`config.mk`:
```
export PLATFORM = asap7
export DESIGN_NAME = seq_divider8_flat
export DESIGN_NICKNAME = d
export VERILOG_FILES = /design/src/rtl/seq_divider8_if.sv /design/src/rtl/seq_divider8.sv /design/src/flat_wrapper.sv
export SDC_FILE = /design/constraint.sdc
export NUM_CORES = 1
export LEC_CHECK = 0
export ABC_AREA = 0
export ABC_CLOCK_PERIOD_IN_PS = 510
export BUFFER_PORTS_ARGS = -buffer_cell BUFx2_ASAP7_75t_R
export CAP_MARGIN = 10
export CORE_MARGIN = 1.2
export CORE_UTILIZATION = 45
export CORNER = BC
export DETAILED_ROUTE_END_ITERATION = 7
export PLACE_DENSITY = 0.75
export SLEW_MARGIN = 20
export SYNTH_ARGS = -nofsm -noshare
export SYNTH_HDL_FRONTEND = slang
export SYNTH_SLANG_ARGS = --single-unit
```
`constraint.sdc`:
```
# times in ps, capacitances in fF
create_clock -name clk -period 510 [get_ports clk]
set_input_delay 51 -clock clk [delete_from_list [all_inputs] [get_ports clk]]
set_output_delay 51 -clock clk [all_outputs]
set_load 2 [all_outputs]
```
`src/rtl/seq_divider8_if.sv`:
```
// Divide request/response bundle: controller drives start and operands, divider returns status and results.
// Controller side uses the master modport; the divider uses the slave modport.
interface seq_divider8_if #(
    parameter int WIDTH = 8
);
    logic             start;
    logic [WIDTH-1:0] dividend;
    logic [WIDTH-1:0] divisor;
    logic             busy;
    logic             done;
    logic [WIDTH-1:0] quotient;
    logic [WIDTH-1:0] remainder;
    logic             div_by_zero;

    modport master (
        output start, dividend, divisor,
        input  busy, done, quotient, remainder, div_by_zero
    );

    modport slave (
        input  start, dividend, divisor,
        output busy, done, quotient, remainder, div_by_zero
    );
endinterface

```
`src/rtl/seq_divider8.sv`:
```
// Multi-cycle unsigned restoring divider, one shift-and-trial-subtract per cycle; done WIDTH+1 edges after accept (1 for /0).
// No queueing: start is only taken while busy=0, and starts arriving during RUN are dropped.
module seq_divider8 #(
    parameter int WIDTH = 8
) (
    input  logic          clk,
    input  logic          rst,
    seq_divider8_if.slave bus
);
    localparam int CW = $clog2(WIDTH);

    typedef enum logic [1:0] {IDLE, RUN, DONE} state_t;

    state_t           state_q, state_d;
    logic [WIDTH-1:0] q_q, q_d;
    logic [WIDTH:0]   r_q, r_d;
    logic [WIDTH-1:0] d_q, d_d;
    logic [CW-1:0]    cnt_q, cnt_d;
    logic [WIDTH-1:0] quo_q, quo_d;
    logic [WIDTH-1:0] rem_q, rem_d;
    logic             busy_q, busy_d;
    logic             done_q, done_d;
    logic             dbz_q, dbz_d;

    logic [WIDTH:0]   t;
    logic [WIDTH+1:0] diff;
    logic             carry;
    logic [WIDTH:0]   r_next;
    logic [WIDTH-1:0] q_next;
    logic             last;
    logic             r_msb_unused;

    // Subtract as T + ~D + 1; the carry out means T >= D (no borrow).
    assign t      = {r_q[WIDTH-1:0], q_q[WIDTH-1]};
    assign diff   = {1'b0, t} + {1'b0, ~{1'b0, d_q}} + {{(WIDTH+1){1'b0}}, 1'b1};
    assign carry  = diff[WIDTH+1];
    assign r_next = carry ? diff[WIDTH:0] : t;
    assign q_next = {q_q[WIDTH-2:0], carry};
    assign last   = (cnt_q == CW'(WIDTH-1));

    // R stays below D, so its top bit is always zero and never feeds T.
    assign r_msb_unused = r_q[WIDTH];

    always_comb begin
        state_d = state_q;
        q_d     = q_q;
        r_d     = r_q;
        d_d     = d_q;
        cnt_d   = cnt_q;
        quo_d   = quo_q;
        rem_d   = rem_q;
        dbz_d   = dbz_q;
        busy_d  = 1'b0;
        done_d  = 1'b0;
        case (state_q)
            RUN: begin
                q_d    = q_next;
                r_d    = r_next;
                cnt_d  = cnt_q + CW'(1);
                busy_d = 1'b1;
                if (last) begin
                    state_d = DONE;
                    cnt_d   = '0;
                    busy_d  = 1'b0;
                    done_d  = 1'b1;
                    quo_d   = q_next;
                    rem_d   = r_next[WIDTH-1:0];
                end
            end
            default: begin
                if (bus.start) begin
                    if (bus.divisor != '0) begin
                        state_d = RUN;
                        q_d     = bus.dividend;
                        r_d     = '0;
                        d_d     = bus.divisor;
                        cnt_d   = '0;
                        dbz_d   = 1'b0;
                        busy_d  = 1'b1;
                    end else begin
                        state_d = DONE;
                        quo_d   = '1;
                        rem_d   = bus.dividend;
                        dbz_d   = 1'b1;
                        done_d  = 1'b1;
                    end
                end else begin
                    state_d = IDLE;
                end
            end
        endcase
    end

    always_ff @(posedge clk or posedge rst) begin
        if (rst) begin
            state_q <= IDLE;
            q_q     <= '0;
            r_q     <= '0;
            d_q     <= '0;
            cnt_q   <= '0;
            quo_q   <= '0;
            rem_q   <= '0;
            busy_q  <= 1'b0;
            done_q  <= 1'b0;
            dbz_q   <= 1'b0;
        end else begin
            state_q <= state_d;
            q_q     <= q_d;
            r_q     <= r_d;
            d_q     <= d_d;
            cnt_q   <= cnt_d;
            quo_q   <= quo_d;
            rem_q   <= rem_d;
            busy_q  <= busy_d;
            done_q  <= done_d;
            dbz_q   <= dbz_d;
        end
    end

    assign bus.busy        = busy_q;
    assign bus.done        = done_q;
    assign bus.quotient    = quo_q;
    assign bus.remainder   = rem_q;
    assign bus.div_by_zero = dbz_q;
endmodule

```
`src/flat_wrapper.sv`:
```
// flat-port wrapper written by rule: the top's interface ports become plain ports
module seq_divider8_flat 
#(
    parameter int WIDTH = 8
)
  (clk, rst, bus_start, bus_dividend, bus_divisor, bus_busy, bus_done, bus_quotient, bus_remainder, bus_div_by_zero);
  seq_divider8_if #(.WIDTH(WIDTH)) bus_i ();
  input  logic clk;
  input  logic rst;
  input wire logic [$bits(bus_i.start)-1:0] bus_start;
  input wire logic [$bits(bus_i.dividend)-1:0] bus_dividend;
  input wire logic [$bits(bus_i.divisor)-1:0] bus_divisor;
  output wire logic [$bits(bus_i.busy)-1:0] bus_busy;
  output wire logic [$bits(bus_i.done)-1:0] bus_done;
  output wire logic [$bits(bus_i.quotient)-1:0] bus_quotient;
  output wire logic [$bits(bus_i.remainder)-1:0] bus_remainder;
  output wire logic [$bits(bus_i.div_by_zero)-1:0] bus_div_by_zero;
  assign bus_i.start = bus_start;
  assign bus_i.dividend = bus_dividend;
  assign bus_i.divisor = bus_divisor;
  assign bus_busy = bus_i.busy;
  assign bus_done = bus_i.done;
  assign bus_quotient = bus_i.quotient;
  assign bus_remainder = bus_i.remainder;
  assign bus_div_by_zero = bus_i.div_by_zero;
  seq_divider8 #(.WIDTH(WIDTH)) u_core (.clk(clk), .rst(rst), .bus(bus_i));
endmodule
```
Yosys cells after proc, flatten, opt, wreduce, memory -nomap -nowiden. Cells that the tools add are included.

Input port bits: 19. Bits in writable memories: 0. ROM bits: 0. Latch bits: 0. Flip-flop bits (word level): 48. Output and inout bits: 19. Memories: 0. Word-level logic and storage cells: 57.

Div/mod/pow operators: 0. Reductions and logical operators: 7. Muxes and demuxes: 31. Bitwise gates (word level): 2. Equality and inequality tests: 4. Shift operators: 0. Magnitude comparators: 0. Add/sub/neg operators: 3. Multiply operators: 0.

Operators with widths (number): $mux W8 (15); $mux W3 (4); $add A10 B1 Y10 const B (1); $add A9 B9 Y10 (1); $not A8 Y9 (1); $mux W1 (8); $mux W2 (4); $reduce_bool A8 Y1 (1); $reduce_and A3 Y1 (2); $reduce_and A2 Y1 (2); $reduce_bool A2 Y1 (2); $add A3 B1 Y3 const B (1); $eq A3 B3 Y1 const B (1); $eq A2 B1 Y1 const B (1); $ne A2 B1 Y1 const B (1); $ne A2 B2 Y1 const B (1); $not A1 Y1 (1).

Logic depth before layout (Yosys ltp). Gate-level depths: netlist (run 1).

Depth in word-level cells: 6. Depth in mapped cells: 9. Mapped depth without buffers: 9.

Worst setup path after synthesis (run 1). OpenSTA, ideal clock, no wires.

Kind: register to register. Start point: register u_core.r_q[3]. End point: register u_core.rem_q[3] (netlist: u_core.bus.remainder[3]). Setup slack: 282.3 ps. Stages on the path, launching flop included: 8. Buffers on the path: 0. Library setup time: 14.7 ps. Arrival: 212.9 ps. Cells stage by stage: DFFASRHQNx1 -> XNOR2x2 -> AND4x1 -> OA31x2 -> NAND3x2 -> NAND2x1 -> AND3x1 -> OA31x2.

Longest elaborated chain between the ends: 5.

RTL lines: start, declared (line seq_divider8.sv:16) `logic [WIDTH:0] r_q, r_d;`; start signal, assigned (line seq_divider8.sv:109) `r_q <= r_d;`; $add A9 B9 Y10 (line seq_divider8.sv:35) `assign diff = {1'b0, t} + {1'b0, ~{1'b0, d_q}} + {{(WIDTH+1){1'b0}}, 1'b1};`; $add A10 B1 Y10 (line seq_divider8.sv:35); $mux W8 (line seq_divider8.sv:37) `assign r_next = carry ? diff[WIDTH:0] : t;`; $mux W8 (line seq_divider8.sv:61) `if (last) begin`; $mux W8 (line seq_divider8.sv:55) `case (state_q)`; end signal, assigned (line seq_divider8.sv:113) `rem_q <= rem_d;`; end, declared (line seq_divider8.sv:20) `logic [WIDTH-1:0] rem_q, rem_d;`.

Every way passes these cells. The select of a mux whose other input is x is not followed. A chain may end at the register's enable or synchronous reset.

Worst setup path after layout (run 1).
Start point: register u_core.state_q[1]. End point: register u_core.rem_q[7] (netlist: u_core.bus.remainder[7]).

Longest elaborated chain between the ends: 3. Elaborated cells on any way between the ends: 6. Those cells by class: eq/ne: 3; mux: 1; reduce/logical: 2.

RTL lines: start, declared (line seq_divider8.sv:14) `state_t state_q, state_d;`; start signal, assigned (line seq_divider8.sv:107) `state_q <= state_d;`; $eq A2 B1 Y1 * (line seq_divider8.sv:55); $ne A2 B2 Y1 (no line), or another cell as far along; $reduce_and A3 Y1 (no line).

Every way passes the cells marked *; elsewhere a longest branch is shown, timed or not.

==> results of run 1 <==
## Yosys cell counts, drive strengths merged (2+ instances only)
library cell	count	area, sq um
AND2	10	0.9623
AND3	10	0.8748
AO21	18	1.589
AO22	4	0.5249
AO221	3	0.4374
AO32	8	0.9331
AOI21	3	0.3499
AOI22	3	0.4374
BUF	10	0.8311
DFFASRHQN	48	18.20
INV	49	2.172
NAND2	11	0.9623
NAND3	2	0.4520
NOR2	3	0.2624
OA21	23	2.347
OA211	3	0.3499
OA222	8	1.400
OA31	3	0.6561
OAI21	9	1.050
OR2	2	0.1750
OR3	19	1.706
OR5	2	0.2333
XNOR2	11	1.779
XOR2	2	0.3208
## cell families after synthesis
kind of cell               count (synthesis)  synth area share
AOI/OAI and AO/OA                         89            0.2664
DFF                                       48            0.4499
buffers and inverters                     59           0.07426
adders and majority gates                  2          0.008291
and+or+nand+nor                           62            0.1482
other                                      1          0.001081
xor gates and xnor gates                  13           0.05191
## registers in the layout (all words and copies together), names as in the netlist
signal                  cells
u_core.bus.div_by_zero      1
u_core.bus.busy             1
u_core.bus.quotient         8
u_core.cnt_q                3
u_core.state_q              2
u_core.d_q                  8
u_core.q_q                  8
u_core.r_q                  8
u_core.bus.remainder        8
u_core.bus.done             1
## cell type report
cell class / instances / share of cell area
clock buffers: 6 / 0.01144
clock inverters: 2 / 0.003711
inverters: 49 / 0.04607
multi-input cells: 166 / 0.4072
flip-flops and latches: 48 / 0.3859
well taps: 68 / 0.04205
tie cells: 48 / 0.04453
repair buffers: 38 / 0.05906
## metal layers
metal	global-route usage	part of all wire
M2	0.1592	0.35
M3	0.1353	0.50
M4	0.01813	0.11
M5	0.02169	0.042
M6	0	0
M7	0	0
## where the power goes
group	switching (mW)	leakage (nW)	internal (mW)	total (mW)
combinational	0.299	15.7	0.326	0.625
clock	0.0466	0.500	0.0252	0.0719
sequential	0.0599	5.73	0.246	0.306
total	0.406	21.9	0.597	1.00
## through the flow
step,cells,setup WS [ps],util
6_report,425,219.3,0.5467
3_3_place_gp,417,219.0,0.5384
4_1_cts,425,222.4,0.5467
2_1_floorplan,321,282.3,-
5_1_grt,425,212.6,0.5467
3_5_place_dp,417,214.6,0.5384
## worst paths after layout
check | endpoint | slack (ps) | start | cells past startpoint
max reg2reg | u_core.bus.remainder[7] | 219 | u_core.state_q[1] | 6
min in group asynchronous | u_core.bus.done | 36 | rst | 3
max | u_core.bus.remainder[7] | 219 | u_core.state_q[1] | 6
min reg2reg | u_core.bus.div_by_zero | 39 | u_core.bus.div_by_zero | 1
min | u_core.d_q[3] | 21 | bus_divisor[3] | 2
max in group asynchronous | u_core.d_q[0] | 443 | rst | 3
## critical path, stage by stage (launching register included)
cell	delay [ps]
DFFASRHQNx1	63
INVx1	15
OR5x1	63
OA21x2	44
INVx1	44
OA21x2	25
OA21x2	15
==> qor.txt, run 1 <==
Post-cts resize count - 0
Worst Setup End Kind - register
Register area - 18.20 sq um
Worst Path Arrival - 320 ps
Wirelength, routed - 767 microns
Die ar. - 141.1 sq um
Layout net count - 376
Die width - 11.88 microns
CP required - 539 ps
Hpwl dp - 601.4 microns
CP Max Fanout - 17
Core area - 86.26 sq um
Largest net degree at the start of global routing - 49
Seq/Total Area, Yosys - 0.4499
Critical path launch point type - register
Initial core utilization - 0.4689
Hold-fix buffers, CTS - 0
Post-DRT Antenna Nets - 0
Pleak - 21.94 nW
M4 wire len - 83 microns
# IOs - 38
Final setup violation count - 0
WL per Instance - 1.805 microns
WS Path Type - reg -> reg
RSZ-0062 raised after global routing - no
Asr flop ratio synth - 1.000
Hold Slack - 21.10 ps
Clock Latency Late Sink - 42 ps
GRT Util Overall - 0.06836
Peak VDD IR - 0.004511 V
Final worst-path cycle share - 0.5700
Final Critical Period - 290.7 ps
Placer Congestion - 0.6042
Layout fillers - 451
Worst-margin pin slew - 135.5 ps
Sink Count - 48
DRC viols - 0
Bufs on Longest Clock Path - 2
Worst slew margin - 0.5766
Via density - 6.751
Share of cells above drive strength 1 - 0.3249
#FFs+latches synth - 48
Post-Place Cell Area - 46.44 sq um
Rows - 34
Area grow syn2layout - 16.58%
Synth Flop Type - DFFASRHQNx1
Commonest non-fill, non-tap cells in the layout - DFFASRHQNx1 (48), TIEHIx1 (48), INVx1 (47)
Post-CTS Setup Bufs - 0
Achievable Freq - 3440 MHz
DRT M2 WL - 269 microns
Mapped Area - 40.45 sq um
Fin area - 47.15 sq um
IO Port Bufs - 37
Clk_skew - 5.037 ps
Final slew viol count - 0
Clock root cell - BUFx2
Reg clk slew, reported paths - 33 ps
Synth cell types - 42
Hold Path Class - in -> reg
Vias in the first global route - 2620
Mapped Cells - 274
Total CTS buffers - 5
Initial detailed-routing violation count - 71
Status - completed
Power Dens Cells - 21270 nW/um^2
Total grt overflow - 0
Setup tns final - 0 ps
Max-Cap Viols - 0
ANT cells - 0
CTS tree - built
H-tree depth - 2
Total power - 1.003 mW
Endpoints failing hold - 0
Via count - 2869
1st-pass router iterations - 4
Area occupied by multi-input gates - 19.20 sq um
Mean Syn Cell Area - 0.1476 sq um
First-pass GRT wire length - 1256 microns
M3 wire len - 382 microns
Ys Warns - 1
Die Y - 11.88 microns
(Power assumes the default switching activity.)
==> run 2, diff against run 1 <==
ABC_CLOCK_PERIOD_IN_PS = 250   (was 510)
PLACE_DENSITY = 0.77   (was 0.75)
clock period = 250 ps   (was 510 ps; I/O delays follow)
==> run 2 against run 1 <==
Wire length rose by 6.4%. Setup slack got worse by 200 ps. Hold slack got worse by 19 ps. Combinational power rose by 120%. Sequential share of layout area fell by 1.8 points. Clock skew fell by 0.91 ps. Maximum frequency rose by 24%. Non-clock buffer count rose by 28. Largest power group unchanged.
==> qor.txt, run 2 (same netlist as run 1, synthesis figures left out) <==
Die Y - 11.88 microns (unchanged)
Bufs on Longest Clock Path - 2 (unchanged)
Sink Count - 48 (unchanged)
Fin cells - 453 (was 425)
Post-cts resize count - 0 (unchanged)
CP top delay family - compound AO/OA/AOI/OAI gates (unchanged)
Initial detailed-routing violation count - 71 (unchanged)
R2R Setup Slk - 16 ps (was 219 ps)
RSZ-0062 raised after global routing - no (unchanged)
Final setup violation count - 0 (unchanged)
Wirelength, routed - 816 microns (was 767 microns)
Via count - 3034 (was 2869)
Placer Congestion - 0.5715 (was 0.6042)
FF-to-FF Start - u_core.r_q[1] (was u_core.state_q[1])
Area grow syn2layout - 22.21% (was 16.58%)
Reg2Reg Depth - 7 (was 6)
Peak VDD IR - 0.008951 V (was 0.004511 V)
Commonest non-fill, non-tap cell in the layout - BUFx2
Power Dens Cells - 42500 nW/um^2 (was 21270 nW/um^2)
Hpwl dp - 640.6 microns (was 601.4 microns)
Max stage delay on crit path - 59 ps (was 63 ps)
Setup tns final - 0 ps (unchanged)
Reg clk slew, reported paths - 35 ps (was 33 ps)
Critical path's slowest cell - DFFASRHQNx1 (unchanged)
# IOs - 38 (unchanged)
Final worst-path cycle share - 0.9376 (was 0.5700)
Placed insts - 429 (was 417)
Post-DRT Antenna Nets - 0 (unchanged)
Share of cells above drive strength 1 - 0.3740 (was 0.3249)
Pleak - 23.94 nW (was 21.94 nW)
CP Cell Sequence - INVx2 -> OA222x2 -> OA31x2 -> AND3x1 -> OA211x2 -> AO21x1 -> AO32x1 (was INVx1 -> OR5x1 -> OA21x2 -> INVx1 -> OA21x2 -> OA21x2)
Total CTS buffers - 5 (unchanged)
CP bufs+invs - 1 (was 2)
Worst-margin pin slew - 121.6 ps (was 135.5 ps)
ANT cells - 0 (unchanged)
Initial core utilization - 0.4689 (unchanged)
Worst Path Arrival - 263 ps (was 320 ps)
Rows - 34 (unchanged)
CTS tree - built (unchanged)
WL per Instance - 1.801 microns (was 1.805 microns)
Commonest non-fill, non-tap cells in the layout - BUFx2 (58), DFFASRHQNx1 (48), TIEHIx1 (48) (was DFFASRHQNx1 (48), TIEHIx1 (48), INVx1 (47))
Die ar. - 141.1 sq um (unchanged)
CP required - 279 ps (was 539 ps)
Clk_skew - 4.129 ps (was 5.037 ps)
Total grt overflow - 0 (unchanged)
Status - completed (unchanged)
H-tree depth - 2 (unchanged)
Worst slew margin - 0.6199 (was 0.5766)
Final slew viol count - 0 (unchanged)
DRC viols - 0 (unchanged)
Largest net degree at the start of global routing - 31 (was 49)
IO Port Bufs - 37 (unchanged)
CP Max Fanout - 6 (was 17)
Hold Path Class - in -> async (was in -> reg)
Vias in the first global route - 2807 (was 2620)
Critical path launch point type - register (unchanged)
Achievable Freq - 4266 MHz (was 3440 MHz)
Post-CTS Setup Bufs - 0 (unchanged)
Core area - 86.26 sq um (unchanged)
GRT Util Overall - 0.07309 (was 0.06836)
Worst Setup End Kind - register (unchanged)
Max-Cap Viols - 0 (unchanged)
1st-pass router iterations - 4 (unchanged)
Final Critical Period - 234.4 ps (was 290.7 ps)
Clock Latency Late Sink - 42 ps (about the same)
Die width - 11.88 microns (unchanged)
First-pass GRT wire length - 1333 microns (was 1256 microns)
Layout net count - 404 (was 376)
R2R Path End - u_core.r_q[7] (was u_core.bus.remainder[7])
Endpoints failing hold - 0 (unchanged)
Hold-fix buffers, CTS - 16 (was 0)
Clock root cell - BUFx2 (unchanged)
Via density - 6.698 (was 6.751)
WS Path Type - reg -> reg (unchanged)
## run 2: cell types whose count changed in the layout (fill, tap and decap cells not counted), sizes merged
cell / previous run / this run
BUF: 44 / 72
## run 2: where the power goes
group | switching (mW) | total, mW | internal [mW]
clock network | 0.0968 | 0.148 | 0.0510
logic | 0.648 | 1.35 | 0.701
registers | 0.102 | 0.604 | 0.501
## run 2: area by class of cell
class                      count  area [sq um]
tap                           68         1.983
timing repair buffer          66         5.059
clock buffer                   6        0.5395
inverter                      49         2.172
clock inverter                 2        0.1750
sequential                    48         18.20
tie                           48         2.100
multi-input combinational    166         19.20
fill                         454         36.83
## run 2: how the worst max path moves through the flow
| stage | cells past startpoint | slack [ps] | end | startpoint |
|---|---|---|---|---|
| 6_report | 7 | 16 | u_core.r_q[7] | u_core.r_q[1] |
| 5_1_grt | 7 | 11 | u_core.bus.remainder[2] | u_core.r_q[1] |
| 4_1_cts | 7 | 18 | u_core.r_q[7] | u_core.r_q[1] |
| 3_5_place_dp | 7 | 24 | u_core.bus.remainder[3] | u_core.d_q[6] |
| 3_3_place_gp | 7 | 26 | u_core.r_q[7] | u_core.d_q[3] |
| 2_1_floorplan | 7 | 22 | u_core.bus.remainder[3] | u_core.r_q[3] |
## run 2: metal layers
layer,wire [microns],global-route usage,vias to the layer above
M7,0,0,-
M6,0,0,0
M5,31,0.02110,0
M4,77,0.01612,29
M3,410,0.1514,200
M2,297,0.1672,1677
M1,-,-,1128
## run 2: metrics by stage
step	setup slack (ps)	power [mW]	area, sq um	util	hold slack [ps]
floorplan	22.33	1.747	42.50	-	29.56
global placement	26.35	1.932	47.55	0.5512	37.91
detailed placement	23.65	1.944	47.55	0.5512	38.14
CTS	17.63	2.097	49.43	0.5730	5.185
global route	11.38	2.168	49.43	0.5730	5.049
finish	15.60	2.101	49.43	0.5730	2.342
